### config.mk
export PLATFORM = asap7
export DESIGN_NAME = id_serialize_ctrl
export DESIGN_NICKNAME = d
export VERILOG_FILES = /design/src/rtl/id_pkg.sv /design/src/rtl/id_serial_pick.sv /design/src/rtl/id_serialize_ctrl.sv
export SDC_FILE = /design/constraint.sdc
export NUM_CORES = 1
export LEC_CHECK = 0
export BUFFER_PORTS_ARGS = -buffer_cell BUFx2_ASAP7_75t_R
export CORE_AREA = 1 1 7.1 7.3
export CORNER = BC
export CTS_CLUSTER_SIZE = 28
export DETAILED_ROUTE_END_ITERATION = 8
export DIE_AREA = 0 0 8.1 8.3
export PLACE_DENSITY = 0.74
export SYNTH_ARGS = -nofsm -noshare
export SYNTH_HDL_FRONTEND = slang
export SYNTH_SLANG_ARGS = --single-unit
### constraint.sdc
# times in ps, capacitances in fF
create_clock -name CLK -period 170 [get_ports CLK]
set_input_delay 42.5 -clock CLK [delete_from_list [all_inputs] [get_ports CLK]]
set_output_delay 42.5 -clock CLK [all_outputs]
set_load 1 [all_outputs]
### src/rtl/id_pkg.sv
// id_pkg: shared state encoding and counter widths for the serialization controller
package id_pkg;
  typedef enum logic [2:0] {IDLE, DRAIN, FLUSH, NOTIFY, RELEASE} state_t;
  localparam int CNT_W = 3;
  localparam int TO_W = 10;
endpackage

### src/rtl/id_serial_pick.sv
// id_serial_pick: lowest-set-bit priority encoder returning index and found flag
module id_serial_pick #(
  parameter int N = 2
) (
  input  logic [N-1:0] req,
  output logic [1:0]   idx,
  output logic         found
);
  always_comb begin
    idx = '0;
    found = 1'b0;
    for (int i = N - 1; i >= 0; i--) begin
      if (req[i]) begin
        idx = 2'(i);
        found = 1'b1;
      end
    end
  end
endmodule

### src/rtl/id_serialize_ctrl.sv
// id_serialize_ctrl: drains, flushes and replays around serializing decode lanes
module id_serialize_ctrl
  import id_pkg::*;
#(
  parameter int LANES = 2,
  parameter int DRAIN_CYCLES = 3,
  parameter int FLUSH_TIMEOUT = 255
) (
  input  logic             CLK,
  input  logic             RESET,
  input  logic [LANES-1:0] instr_valid,
  input  logic [LANES-1:0] is_serial,
  input  logic [LANES-1:0] notify_sim,
  input  logic             stall_in,
  input  logic             flush_finished,
  output logic [LANES-1:0] issue_mask,
  output logic             bubble,
  output logic             flush,
  output logic             SYS,
  output logic             WANT_FREEZE,
  output logic             replay_req,
  output logic [1:0]       replay_lane,
  output logic [2:0]       sys_count,
  output logic             flush_timeout_err
);
  state_t st;
  logic [CNT_W-1:0] cnt;
  logic [TO_W-1:0] tcnt;
  logic [1:0] idx, k;
  logic found, note, rep, err;
  logic [LANES-1:0] below, hi, ns_sh;
  id_serial_pick #(.N(LANES)) u_pick (
    .req  (instr_valid & is_serial),
    .idx  (idx),
    .found(found)
  );
  always_comb begin
    below = instr_valid & ((LANES'(1) << idx) - LANES'(1));
    hi = (instr_valid >> idx) >> 1;
    ns_sh = notify_sim >> idx;
    // IDLE issue/freeze follow the live bundle; every other state is decoded from st
    issue_mask = st == IDLE ? ((RESET || stall_in) ? '0 : found ? below : instr_valid)
               : st == NOTIFY ? LANES'(1) << k : '0;
    WANT_FREEZE = st == IDLE ? (!RESET && (stall_in || found)) : st != RELEASE;
    bubble = st == DRAIN || st == FLUSH || st == RELEASE;
    flush = st == FLUSH;
    SYS = st == NOTIFY && note;
    replay_req = st == NOTIFY && rep;
    replay_lane = replay_req ? k : 2'd0;
    sys_count = st == DRAIN ? 3'(cnt) : 3'd0;
    flush_timeout_err = err;
  end
  always_ff @(posedge CLK) begin
    if (RESET) begin
      st <= IDLE;
      cnt <= '0;
      tcnt <= '0;
      k <= '0;
      note <= 1'b0;
      rep <= 1'b0;
      err <= 1'b0;
    end else begin
      unique case (st)
        IDLE: if (!stall_in && found) begin
          st <= DRAIN;
          k <= idx;
          note <= ns_sh[0];
          rep <= |hi;
          cnt <= CNT_W'(DRAIN_CYCLES);
        end
        DRAIN: if (!stall_in) begin
          cnt <= cnt - CNT_W'(1);
          if (cnt == CNT_W'(1)) begin
            st <= FLUSH;
            tcnt <= '0;
          end
        end
        FLUSH: begin
          tcnt <= tcnt + TO_W'(1);
          // an ack arriving on the last allowed cycle still counts as a clean exit
          if (flush_finished || tcnt == TO_W'(FLUSH_TIMEOUT - 1)) begin
            st <= NOTIFY;
            err <= err | !flush_finished;
          end
        end
        NOTIFY: st <= RELEASE;
        RELEASE: st <= IDLE;
        default: st <= IDLE;
      endcase
    end
  end
endmodule

**Yosys cells after proc, flatten, opt, wreduce, memory -nomap -nowiden**

Index checks and enable logic that the tools add are counted.

- Equality and inequality tests: 11
- Mux-type cells: 22
- Bitwise operators: 3
- Shift-type cells: 4
- Reductions and logical operators: 20
- Add/sub/neg operators: 3

Operators with widths:

| operator | number |
|---|---|
| 3-bit 2-to-1 mux | 7 |
| 10-bit 2-to-1 mux | 2 |
| 10-bit one-hot mux with 2 select lines | 1 |
| 3-bit one-hot mux with 4 select lines | 1 |
| 10-bit by 1-bit adder with 10-bit output (second input constant) | 1 |
| 10-bit by 8-bit == test with 1-bit output (second input constant) | 1 |
| 2-bit 2-to-1 mux | 5 |
| 3-bit by 1-bit == test with 1-bit output (second input constant) | 2 |
| 3-bit by 2-bit == test with 1-bit output (second input constant) | 2 |
| 2-bit by 1-bit inequality test with 1-bit output (second input constant) | 3 |
| 3-bit one-hot mux with 2 select lines | 1 |
| 3-bit AND reduction | 2 |
| 1-bit logical OR | 5 |
| 1-bit 2-to-1 mux | 5 |
| 2-bit AND | 2 |
| 1-bit logical AND | 4 |
| 2-bit AND reduction | 2 |
| 4-bit AND reduction | 1 |
| 2-bit nonzero test | 2 |
| 1-bit by 2-bit left shift with 2-bit output (first input constant) | 2 |
| 3-bit == test (second input constant) | 1 |
| 1-bit logical NOT | 3 |
| 3-bit logical NOT | 1 |
| 3-bit inequality test (second input constant) | 1 |
| other kinds (6) | 6 |

- Flip-flop bits (word level): 21
- Input port bits: 10

**Depth between registers and ports, before layout**

Gate-level depths: netlist of the first run.

- Depth after elaboration: 9
- Mapped depth: 7

**Cells and area by module**

From an unflattened synthesis of the first run, not the netlist that was laid out.

- Cell total of the unflattened synthesis: 155
- Area total of the unflattened synthesis: 18.502 um2

By module, submodules not included:

| module | area an instance (um2) | cells an instance | seq. area each (um2) | instances |
|---|---|---|---|---|
| id_serialize_ctrl | 18.094 | 150 | 6.124 | 1 |
| id_serial_pick | 0.408 | 5 | 0.000 | 1 |

**Worst setup path after synthesis of the first run**

OpenSTA, ideal clock, no wires.

- Kind: flip-flop to flip-flop
- Start: register tcnt[2]
- End: register st[0]
- Setup slack: -17.4 ps
- Cell stages (with the launch flop): 6
- Setup time: 15.2 ps
- Arrival: 172.2 ps
- Clock period less this slack: 187.4 ps
- Path buffers: 0
- Path through: DFFHQNx1 OR3x1 OR5x1 OA211x2 NOR2x1 OA211x2

- Cells in the longest elaborated chain, start to end: 4

Ends and longest elaborated chain:

| element | line | text |
|---|---|---|
| start: declaration | id_serialize_ctrl.sv:28 | `logic [TO_W-1:0] tcnt;` |
| start signal: assignment | id_serialize_ctrl.sv:79 | `tcnt <= tcnt + TO_W'(1);` |
| 10-bit by 8-bit == test with 1-bit output | id_serialize_ctrl.sv:81 | `if (flush_finished \|\| tcnt == TO_W'(FLUSH_TIMEOUT - 1)) begin` |
| 1-bit logical OR | id_serialize_ctrl.sv:81 |  |
| 2-bit by 1-bit inequality test with 1-bit output (no source line) | -- |  |
| 4-bit AND reduction (no source line) | -- |  |
| end signal: assignment | id_serialize_ctrl.sv:82 | `st <= NOTIFY;` |
| end signal: assignment | id_serialize_ctrl.sv:86 | `NOTIFY: st <= RELEASE;` |
| end signal: assignment | id_serialize_ctrl.sv:87 | `RELEASE: st <= IDLE;` |
| end: declaration | id_serialize_ctrl.sv:26 | `state_t st;` |

No other way between the ends.
A chain may end at the register's enable or synchronous reset.

**Final worst setup path of the first run**

- Start: register st[1]
- End: output issue_mask[1]

- Cells in the longest elaborated chain, start to end: 3
- Elaborated cells on any way between the ends: 4
- Classes of those cells: eq/ne: 1; mux: 2; reduce/logical: 1

Ends and longest elaborated chain:

| element | line | text |
|---|---|---|
| start signal: assignment | id_serialize_ctrl.sv:55 | `st <= IDLE;` |
| start signal: assignment | id_serialize_ctrl.sv:65 | `st <= DRAIN;` |
| start signal: assignment | id_serialize_ctrl.sv:74 | `st <= FLUSH;` |
| 3-bit by 2-bit == test with 1-bit output | id_serialize_ctrl.sv:43 | `: st == NOTIFY ? LANES'(1) << k : '0;` |
| 2-bit 2-to-1 mux | id_serialize_ctrl.sv:43 |  |
| 2-bit 2-to-1 mux * | id_serialize_ctrl.sv:42 | `issue_mask = st == IDLE ? ((RESET \|\| stall_in) ? '0 : found ? below : instr_valid)` |
| end: declaration | id_serialize_ctrl.sv:16 | `output logic [LANES-1:0] issue_mask,` |

Every way passes the cells marked *; elsewhere a longest branch is shown, timed or not.

==> impl_results.md, run 1 <==
- Status: finished with violations
- Failing checks: setup timing
- DR vias/cell: between 5 and 6
- Synth area leader: DFFHQNx1
- CP Max Fanout: 4
- M3 routed WL: between 150 and 200 um
- Count leader, synth: INVx1
- Clk Latency, worst-skew pair: around 35 ps
- DP Wirelength: ~290 um
- Initial core utilization: around 47%
- Synth Flop Type: DFFHQNx1
- M4 wire len: 35 um
- Critical path, cell by cell: AND3x1, AND2x2, AND4x1, AO21x1, BUFx3
- Syn avg cell area: around 0.12 um2
- Dpl ws: -11.9 ps
- Cell area after synthesis: about 18 um2
- Worst Path Buf+Inv: 1
- Post-route ant nets: 0
- Fin cells: between 200 and 300
- H-tree levels: 1
- Most frequent cells after synthesis: INVx1, DFFHQNx1, AO21x1, NOR2x1
- Root Buffer: BUFx2
- Post-CTS Hold Fix Bufs: 0
- Layer with the highest usage: M3
- Critical path arrival: between 150 and 200 ps
- M2 Track Usage GR: ~16%
- Total power: a little over 400 uW
- Clock buffer depth: 2
- DRC violations left: 0
- Core area: about 38 um2
- Number of top-level pins: 23
- Post-layout net count: about 230
- Fill count: 205
- Crit path time final: 217 ps
- Initial DRC Count: 40
- Relative slew slack: 89.8%
- Final worst path period share: 127%
- Slowest-stage cell, CP: DFFHQNx1
- Final Worst Setup Slack: -46.6 ps
- RSZ-0062 raised after global routing: true
- Leakage: approximately 0.019 uW
- Fin. Hold Viols: 0
- Global-route wire length before repair: 648 um
- Grt ovf: 0
- Layout area overhead: 41.2%
- GRT Util Overall: 7.30%
- Max-cap viol count: 0
- Crit Path Category: flop to output pin
- Worst slew pin tran: between 30 and 40 ps
- GR Util M3: between 10% and 20%
- Clock skew: roughly 3.2 ps
- Cells after DPL: between 200 and 250
- Fraction of registers with async set/reset: 0%
- PwrDens: 16,600 nW/um2
- Proportion of layout cells with a drive suffix above 1: 49.5%
- WL final: 389 um
- CTS clk-pin slew, worst paths: between 20 and 30 ps
- Avg WL per Cell: about 1.5 um
- M4 global-route usage: approximately 2%
- N_diodes: 0
- Clock sinks: 20
- Die W: slightly above 8 um
- Delay-heaviest family, CP: simple AND/OR/NAND/NOR gates
- Vias: approximately 1,600
- TNS Setup: -649 ps
- WP data required: 128 ps
- Die H: around 8.3 um
- Crit path largest cell delay: 51 ps
- Synth top area share: 32.9%
- Max VDD drop: 0.00585 V
- Seq/Total Area, Yosys: 32.9%
- Synthesized flop and latch total: 20
- Startpoint types: flop
- Critical Path End Type: output pin
- Num CTS Buffers: 3
- Row count: 23
- Placer Congestion: roughly 0.5
- Top cells by area, synth: DFFHQNx1, INVx1, AO21x1, NOR2x1, OA211x2
- TritonRoute pass-1 iters: 3
- DRT M2 WL: approximately 150 um
- R2R Setup Slk: -25 ps
- Largest net degree at the start of global routing: 12
- Netlist cell types: 27
- Setup violators final: 24
- Slew Viols, Final: 0
- DIE AREA: 67.2 um2
- Port Buffers: 21
- CTS tree: done
- Synth Warn #: 1
- Synth Net Count: 164
- Number of global-route vias before repair: ~1,500
- Max Clk Rate: roughly 4600 MHz
- Hold Path Class: input port to flop
- Mapped Cells: between 150 and 200
[cell type report]
cell class	count	area, um2	share of cell area [%]
timing repair buffer	63	5.92	23.6
clock buffer	4	0.335	1.34
inverter	29	1.34	5.36
tap	46	1.34	5.36
sequential	20	5.85	23.4
multi-input combinational	97	10.2	40.8
tie	1	0.0437	0.175
[what timing repair did]
item	in CTS	in global routing
setup buffers	7	10
gates resized for setup	13	16
pin swaps	11	18
setup endpoints to repair	18	26
[through the flow]
stage / hold slack (ps) / utilization [%] / cell area (um2)
6_report: 28.0 / 66.7 / 25.0
5_1_grt: 28.6 / 66.7 / 25.0
4_1_cts: 29.0 / 62.3 / 23.4
3_5_place_dp: 37.0 / 59.4 / 22.3
3_3_place_gp: 36.2 / 59.4 / 22.3
2_1_floorplan: 35.3 / - / 17.8
[cell families (layout without fill, tap and decap cells)]
| kind of cell | count (synthesis) | in the layout | share of synthesized area, % |
|---|---|---|---|
| XOR/XNOR | 2 | 2 | 1.89 |
| other | 1 | 1 | 0.247 |
| buffers and inverters | 36 | 96 | 11.1 |
| flip-flops | 20 | 20 | 32.9 |
| AO/OA/AOI/OAI | 35 | 35 | 21.5 |
| AND/OR/NAND/NOR | 60 | 60 | 32.4 |
[power by group]
group	leakage [uW]	switching (uW)	total, uW	internal (uW)
logic	0.0154	53.3	126	72.3
clock network	0.000217	59.3	97.5	38.2
registers	0.00332	6.01	192	186
total	0.0190	119	415	297
[routing by layer]
layer  vias to the layer above  part of all wire, %
M1                         631                    -
M2                         837                   37
M3                          74                   51
M4                          12                  9.0
M5                           0                  2.8
M6                           0                    0
M7                           -                    0
[cell usage in the layout, fill, tap and decap left out, drive strengths merged]
cell | synthesis | layout
AND2 | 9 | 9
AND3 | 10 | 10
AND4 | 3 | 3
AND5 | 1 | 1
AO21 | 11 | 11
AO31 | 1 | 1
AOI21 | 4 | 4
AOI22 | 1 | 1
BUF | 7 | 67
DFFHQN | 20 | 20
INV | 29 | 29
NAND2 | 9 | 9
NOR2 | 11 | 11
OA21 | 7 | 7
OA211 | 8 | 8
OAI21 | 3 | 3
OR2 | 1 | 1
OR3 | 9 | 9
OR4 | 4 | 4
OR5 | 3 | 3
TIELO | 1 | 1
XNOR2 | 1 | 1
XOR2 | 1 | 1
[worst reg2reg max path, stage by stage (launching register included)]
cell and delay [ps]:
DFFHQNx1 50, BUFx6f 19, BUFx6f 12, BUFx6f 12
AND5x2 16, OA211x2 31, BUFx3 19, NAND2x1 8
AND3x2 21
[final timing paths]
kind | from | endpoint | depth (start not counted)
hold reg to reg | flush_timeout_err | flush_timeout_err | 1
setup reg to reg | st[1] | tcnt[4] | 8
hold / removal | flush_finished | flush_timeout_err | 3
setup / recovery | st[1] | issue_mask[1] | 5
[state kept, by name (all words and copies together) (netlist names)]
name / count
cnt: 3
rep: 1
st: 3
k: 1
note: 1
tcnt: 10
flush_timeout_err: 1
Power figures use the tool's default switching activity.
==> inputs of run 2 (changes only) <==
--- a/config.mk
+++ b/config.mk
@@ -6,12 +6,15 @@
 export NUM_CORES = 1
 export LEC_CHECK = 0
 export BUFFER_PORTS_ARGS = -buffer_cell BUFx2_ASAP7_75t_R
-export CORE_AREA = 1 1 7.1 7.3
+export CELL_PAD_IN_SITES_DETAIL_PLACEMENT = 1
+export CELL_PAD_IN_SITES_GLOBAL_PLACEMENT = 1
+export CORE_AREA = 1 1 7.9 8.1
 export CORNER = BC
 export CTS_CLUSTER_SIZE = 28
 export DETAILED_ROUTE_END_ITERATION = 8
-export DIE_AREA = 0 0 8.1 8.3
-export PLACE_DENSITY = 0.74
+export DIE_AREA = 0 0 8.9 9.1
+export PLACE_DENSITY_LB_ADDON = 0.1
+export SLEW_MARGIN = 20
 export SYNTH_ARGS = -nofsm -noshare
 export SYNTH_HDL_FRONTEND = slang
 export SYNTH_SLANG_ARGS = --single-unit
==> run 2 against run 1 <==
  * The flow still finishes with violations (setup timing)
  * Largest cell class unchanged
  * Critical endpoint is now replay_lane[0]
  * Final area shrank 0.70%
  * Count of clock-buffer cells in the layout shrank 1
  * Sequential cell count is the same
  * Fmax is essentially flat
  * Power shrank 3.6%
  * Non-clock buffer count shrank 1
  * Global-route usage shrank 0.69 points
  * Hold slack gained 0.61 ps
  * Clock power shrank 8.2%
  * Combinational power shrank 6%
==> impl_results.md, run 2 (same netlist as run 1, synthesis figures left out) <==
- Status: finished with violations
- Failing checks: setup timing
- RSZ-0062 raised after global routing: true
- Root Buffer: BUFx2
- Max-cap viol count: 0 (unchanged)
- DR vias/cell: 5.57 (-6.9%)
- Hold Path Cell Cnt: 3 (unchanged)
- DIE AREA: 81.0 um2 (+20%)
- Switching share of total power: 29.8% (+1.3 points)
- GRT Util Overall: 6.61% (-0.69 points)
- Largest register FFs: 10 (unchanged)
- Fill count: 373 (+82%)
- Slowest-stage cell, CP: DFFHQNx2
- Final worst path period share: 127% (about the same)
- Vias: 1,475 (-5.1%)
- Most frequent cells in the layout: BUFx3, INVx1, DFFHQNx1, BUFx2, AO21x1
- CTS clk-pin slew, worst paths: 27 ps (about the same)
- Clock buffer depth: 2 (unchanged)
- Row count: 26 (+13%)
- Hold Path End: cnt[2]
- Port Buffers: 21 (unchanged)
- Biggest regs: tcnt (10), cnt (3), st (3)
- R2R cell count: 7 (-1)
- Final Worst Setup Slack: -46.5 ps (+0.123 ps)
- Clock skew: 3.81 ps (+0.573 ps)
- Avg WL per Cell: 1.53 um (+2.4%)
- Combinational Power Share: 29.7% (-0.5 points)
- TritonRoute pass-1 iters: 3 (unchanged)
- PwrDens: 16,100 nW/um2 (-2.9%)
- Global-route wire length before repair: 674 um (+4.0%)
- Initial DRC Count: 18 (-55%)
- N_diodes: 0 (unchanged)
- Number of global-route vias before repair: 1,591 (+4.5%)
- Core area: 48.1 um2 (+28%)
- Hold Path Class: input port to flop
- DP Wirelength: 321 um (+12%)
- Grt ovf: 0 (unchanged)
- Critical path, cell by cell: BUFx6f, OR3x1, OR3x1, INVx1, BUFx3
- WL final: 406 um (+4.4%)
- Max Clk Rate: 4620 MHz (about the same)
- FF-to-FF Start: st[1]
- Proportion of layout cells with a drive suffix above 1: 48.8% (-0.71 points)
- CTS tree: done
- Most flop-heavy register: tcnt
- R2R Path End: tcnt[3]
- Post-route ant nets: 0 (unchanged)
- Relative slew slack: 90.5% (+0.77 points)
- Flop pwr share: 47.9% (+1.6 points)
- Worst slew pin tran: 30.3 ps (-2.45 ps)
- Switch Pwr: 120 uW (+0.83%)
- Crit Path Category: flop to output pin
- Clock sinks: 20 (unchanged)
- Clock Power Share: 22.3% (-1.2 points)
- Critical path arrival: 174 ps (about the same)
- Slew Viols, Final: 0 (unchanged)
- Hold Path Origin: RESET
- Fin. Hold Viols: 0 (unchanged)
- CP Max Fanout: 4 (unchanged)
- Clk Latency, worst-skew pair: 36 ps (about the same)
- Cells after DPL: 249 (+3.8%)
- Int Pwr: 281 uW (-5.4%)
- Setup violators final: 22 (-8.3%)
- Crit path largest cell delay: 50 ps (about the same)
- R2R Setup Slk: -22 ps (+3 ps)
- WP data required: 128 ps (about the same)
- H-tree levels: 1 (unchanged)
- Largest net degree at the start of global routing: 13 (+1)
- Leakage: 0.0183 uW (-3.5%)
- Die H: 9.10 um (+9.6%)
- Crit path time final: 217 ps (-0.123 ps)
- Max VDD drop: 0.00328 V (-44%)
- Die W: 8.90 um (+9.9%)
- Num CTS Buffers: 3 (unchanged)
- Critical Path End Type: output pin
- Crit-path most repeated cell: OR3x1
- Most common cell after layout, fill and taps aside: BUFx3
- Post-CTS Hold Fix Bufs: 0 (unchanged)
- Initial core utilization: 36.8% (-10 points)
- Fin cells: 265 (+1.9%)
- Dpl ws: -14.4 ps (-2.48 ps)
- Startpoint types: flop
- Layout area overhead: 40.2%
- Placer Congestion: 0.515 (+1.7%)
- Number of top-level pins: 23 (unchanged)
- Post-layout net count: 224 (-0.44%)
- DRC violations left: 0 (unchanged)
run 2: what timing repair did:
item                                    CTS  global route
endpoints found under the setup margin   20            25
pin swaps                                18             6
gates resized for setup                  13             6
setup buffers                            10             2
cloned                                    0             0
run 2: routing by layer:
| metal | global-route usage (%) | wire length (um) |
|---|---|---|
| M6 | 0 | 0 |
| M2 | 12.3 | 153 |
| M7 | 0 | 0 |
| M4 | 1.90 | 21 |
| M3 | 15.2 | 213 |
| M5 | 2.44 | 18 |
run 2: final cells by class:
| class | instances | area, um2 | share of cell area, % |
|---|---|---|---|
| Timing Repair Buffer | 62 | 5.60 | 22.5 |
| Inverter | 29 | 1.31 | 5.28 |
| Tie cell | 1 | 0.0437 | 0.176 |
| Clock buffer | 3 | 0.219 | 0.880 |
| Tap cell | 52 | 1.52 | 6.10 |
| Clock inverter | 1 | 0.0729 | 0.293 |
| Sequential cell | 20 | 5.85 | 23.5 |
| Multi-Input combinational cell | 97 | 10.2 | 41.2 |
run 2: critical path, delay by kind of cell, from the launching register on:
kind	cells	cell delay [ps]
buffers and inverters	3	36
flip-flops	1	50
AND/OR/NAND/NOR	2	52
run 2: power by group through the flow:
stage | clock network [uW] | registers, uW | logic [uW]
floorplan | 0 | 198 | 73.5
global placement | 0 | 200 | 104
detailed placement | 0 | 200 | 106
CTS | 91.1 | 192 | 115
global route | 95.4 | 193 | 124
finish | 89.5 | 192 | 119
run 2: worst max-delay path by stage:
stage	startpoint	end	slack, ps	cells past startpoint
finish	st[0]	replay_lane[0]	-47	5
detailed placement	st[0]	issue_mask[0]	-14	5
CTS	st[1]	replay_lane[0]	-46	5
floorplan	tcnt[2]	st[0]	-9	5
global route	st[0]	replay_lane[0]	-52	5
global placement	st[0]	issue_mask[0]	-11	5
run 2: through the flow:
stage / hold slack, ps / utilization (%) / TNS, ps / total power, uW / cell area [um2]
floorplan: 35.3 / - / -24.9 / 272 / 17.8
global placement: 36.2 / 47.3 / -87.2 / 304 / 22.8
detailed placement: 36.5 / 47.3 / -101 / 305 / 22.8
CTS: 28.0 / 50.5 / -496 / 398 / 24.3
global route: 28.3 / 51.6 / -706 / 412 / 24.9
finish: 28.6 / 51.6 / -571 / 400 / 24.9
==> inputs of run 3 (changes only) <==
--- a/config.mk
+++ b/config.mk
@@ -13,7 +13,7 @@
 export CTS_CLUSTER_SIZE = 28
 export DETAILED_ROUTE_END_ITERATION = 8
 export DIE_AREA = 0 0 8.9 9.1
-export PLACE_DENSITY_LB_ADDON = 0.1
+export PLACE_DENSITY_LB_ADDON = 0.2
 export SLEW_MARGIN = 20
 export SYNTH_ARGS = -nofsm -noshare
 export SYNTH_HDL_FRONTEND = slang
==> run 3 against run 2 <==
  * The run still ends with setup timing unresolved
  * Setup slack got worse by 4.3 ps
  * Power increased by 4.5%
  * Die area unchanged
  * First-iteration DRC count increased by 89%
  * Wire length increased by 5.7%
  * Critical path depth increased by 1
  * Fmax decreased by 2.0%
  * Core utilization increased by 1.7 points
  * Largest cell class unchanged
  * Largest power group unchanged
  * Highest routed layer unchanged
==> impl_results.md, run 3 (same netlist as run 1, synthesis figures left out) <==
- Status: finished with violations
- Failing checks: setup timing
- Global-route wire length before repair: 687 um (+1.9%)
- Critical path arrival: 178 ps (+4 ps)
- Clock skew: 2.51 ps (-1.30 ps)
- Startpoint types: flop
- Initial core utilization: 36.8% (unchanged)
- Total power: 419 uW (+4.5%)
- Final Worst Setup Slack: -50.8 ps (-4.31 ps)
- Flop pwr share: 45.8% (-2.1 points)
- Highest metal used: M5
- Leakage: 0.0200 uW (+9.1%)
- Dpl ws: -15.6 ps (-1.22 ps)
- Clock Power Share: 23.6% (+1.3 points)
- Most frequent cells in the layout: BUFx3, INVx1, DFFHQNx1, BUFx2, BUFx6f
- RSZ-0062 raised after global routing: true
- Switching share of total power: 28.8% (-1.1 points)
- Layout area overhead: 44.8%
- Biggest regs: tcnt (10), cnt (3), st (3)
- CTS tree: done
- Post-route ant nets: 0 (unchanged)
- DR vias/cell: 5.77 (+3.6%)
- TritonRoute pass-1 iters: 3 (unchanged)
- PwrDens: 16,300 nW/um2 (+1.2%)
- Relative slew slack: 89.9% (-0.58 points)
- Max Clk Rate: 4530 MHz (-2.0%)
- Slew Viols, Final: 0 (unchanged)
- Most flop-heavy register: tcnt
- DRC violations left: 0 (unchanged)
- M4 wire len: 23 um (+9.5%)
- Fin. Hold Viols: 0 (unchanged)
- Post-layout net count: 230 (+2.7%)
- Final Util: 53.3% (+1.7 points)
- Fill count: 370 (-0.80%)
- Switch Pwr: 120 uW (+0.75%)
- N_diodes: 0 (unchanged)
- Number of top-level pins: 23 (unchanged)
- Worst slew pin tran: 32.2 ps (+1.86 ps)
- Setup violators final: 29 (+32%)
- Die H: 9.10 um (unchanged)
- Hold Path Class: input port to flop
- Die W: 8.90 um (unchanged)
- WL final: 429 um (+5.7%)
- Row count: 26 (unchanged)
- Num CTS Buffers: 3 (unchanged)
- Largest net degree at the start of global routing: 12 (-1)
- Max VDD drop: 0.00408 V (+25%)
- CTS clk-pin slew, worst paths: 27 ps (about the same)
- Avg WL per Cell: 1.58 um (+3.3%)
- Largest register FFs: 10 (unchanged)
- Vias: 1,563 (+6.0%)
- CP Max Fanout: 4 (unchanged)
- Clock sinks: 20 (unchanged)
- Root Buffer: BUFx2
- DP Wirelength: 323 um (+0.56%)
- Final worst path period share: 130% (+2.5 points)
- Clock buffer depth: 2 (unchanged)
- Proportion of layout cells with a drive suffix above 1: 51.1% (+2.3 points)
- Placer Congestion: 0.535 (+3.9%)
- Number of global-route vias before repair: 1,580 (-0.69%)
- Most common cell after layout, fill and taps aside: BUFx3
- DRT M2 WL: 171 um (+12%)
- Clk Latency, worst-skew pair: 35 ps (about the same)
- Crit Path Category: flop to output pin
- Critical Path End Type: output pin
- H-tree levels: 1 (unchanged)
- GRT Util Overall: 6.74% (+0.13 points)
- Max-cap viol count: 0 (unchanged)
- WP data required: 128 ps (about the same)
- Combinational Power Share: 30.6% (+0.9 points)
- Crit path time final: 221 ps (+4.31 ps)
- Int Pwr: 298 uW (+6.1%)
- DIE AREA: 81.0 um2 (unchanged)
- Post-CTS Hold Fix Bufs: 0 (unchanged)
- Grt ovf: 0 (unchanged)
- Port Buffers: 21 (unchanged)
- Initial DRC Count: 34 (+16)
- M3 routed WL: 216 um (+1.4%)
- Core area: 48.1 um2 (unchanged)
## run 3: routing by layer
metal  global-route usage (%)  up-vias
M7                          0        -
M6                          0        0
M5                       2.10        0
M4                       1.80       18
M3                       14.9       62
M2                       13.7      841
M1                          -      642
## run 3: path summary, 6_finish.rpt
kind                           from           endpoint  slack (ps)  cells past startpoint
setup reg to reg              st[0]             cnt[1]         -21                      8
hold reg to reg   flush_timeout_err  flush_timeout_err          37                      1
setup / recovery              st[1]      issue_mask[0]         -51                      6
hold / removal                RESET  flush_timeout_err          29                      3
## run 3: critical path, stage by stage, from the launching register on
cell and delay (ps):
DFFHQNx1 43, BUFx6f 15, AND3x1 20, AND2x2 18, AND4x1 22, AO21x1 12
BUFx3 12
## run 3: power by group through the flow
stage	Combinational [uW]	Sequential, uW	Clock [uW]
finish	128	192	98.9
global route	133	192	104
CTS	126	192	100
detailed placement	106	199	0
global placement	105	199	0
floorplan	73.5	198	0
## run 3: metrics by stage
stage / hold slack [ps] / std cells / TNS [ps] / cell area, um2
after global routing: 28.1 / 271 / -900 / 25.7
after detailed placement: 36.7 / 250 / -122 / 23.0
after CTS: 27.5 / 266 / -648 / 25.0
after floorplan: 35.3 / 154 / -24.9 / 17.8
final: 28.8 / 271 / -767 / 25.7
after global placement: 36.2 / 250 / -102 / 23.0
## run 3: cell type report
type                            count  area [um2]  area share (%)
Sequential cell                    20        5.86            22.8
Multi-Input combinational cell     97        10.1            39.2
Inverter                           29        1.34            5.22
Timing Repair Buffer               68        6.50            25.3
Clock buffer                        4       0.335            1.31
Tie cell                            1      0.0437           0.170
Tap cell                           52        1.52            5.91
## run 3: what timing repair did
action | 4_1_cts | 5_1_grt
endpoints found under the setup margin | 19 | 29
gates resized for setup | 24 | 4
setup buffers | 13 | 7
pin swaps | 25 | 20
cloned | 0 | 0
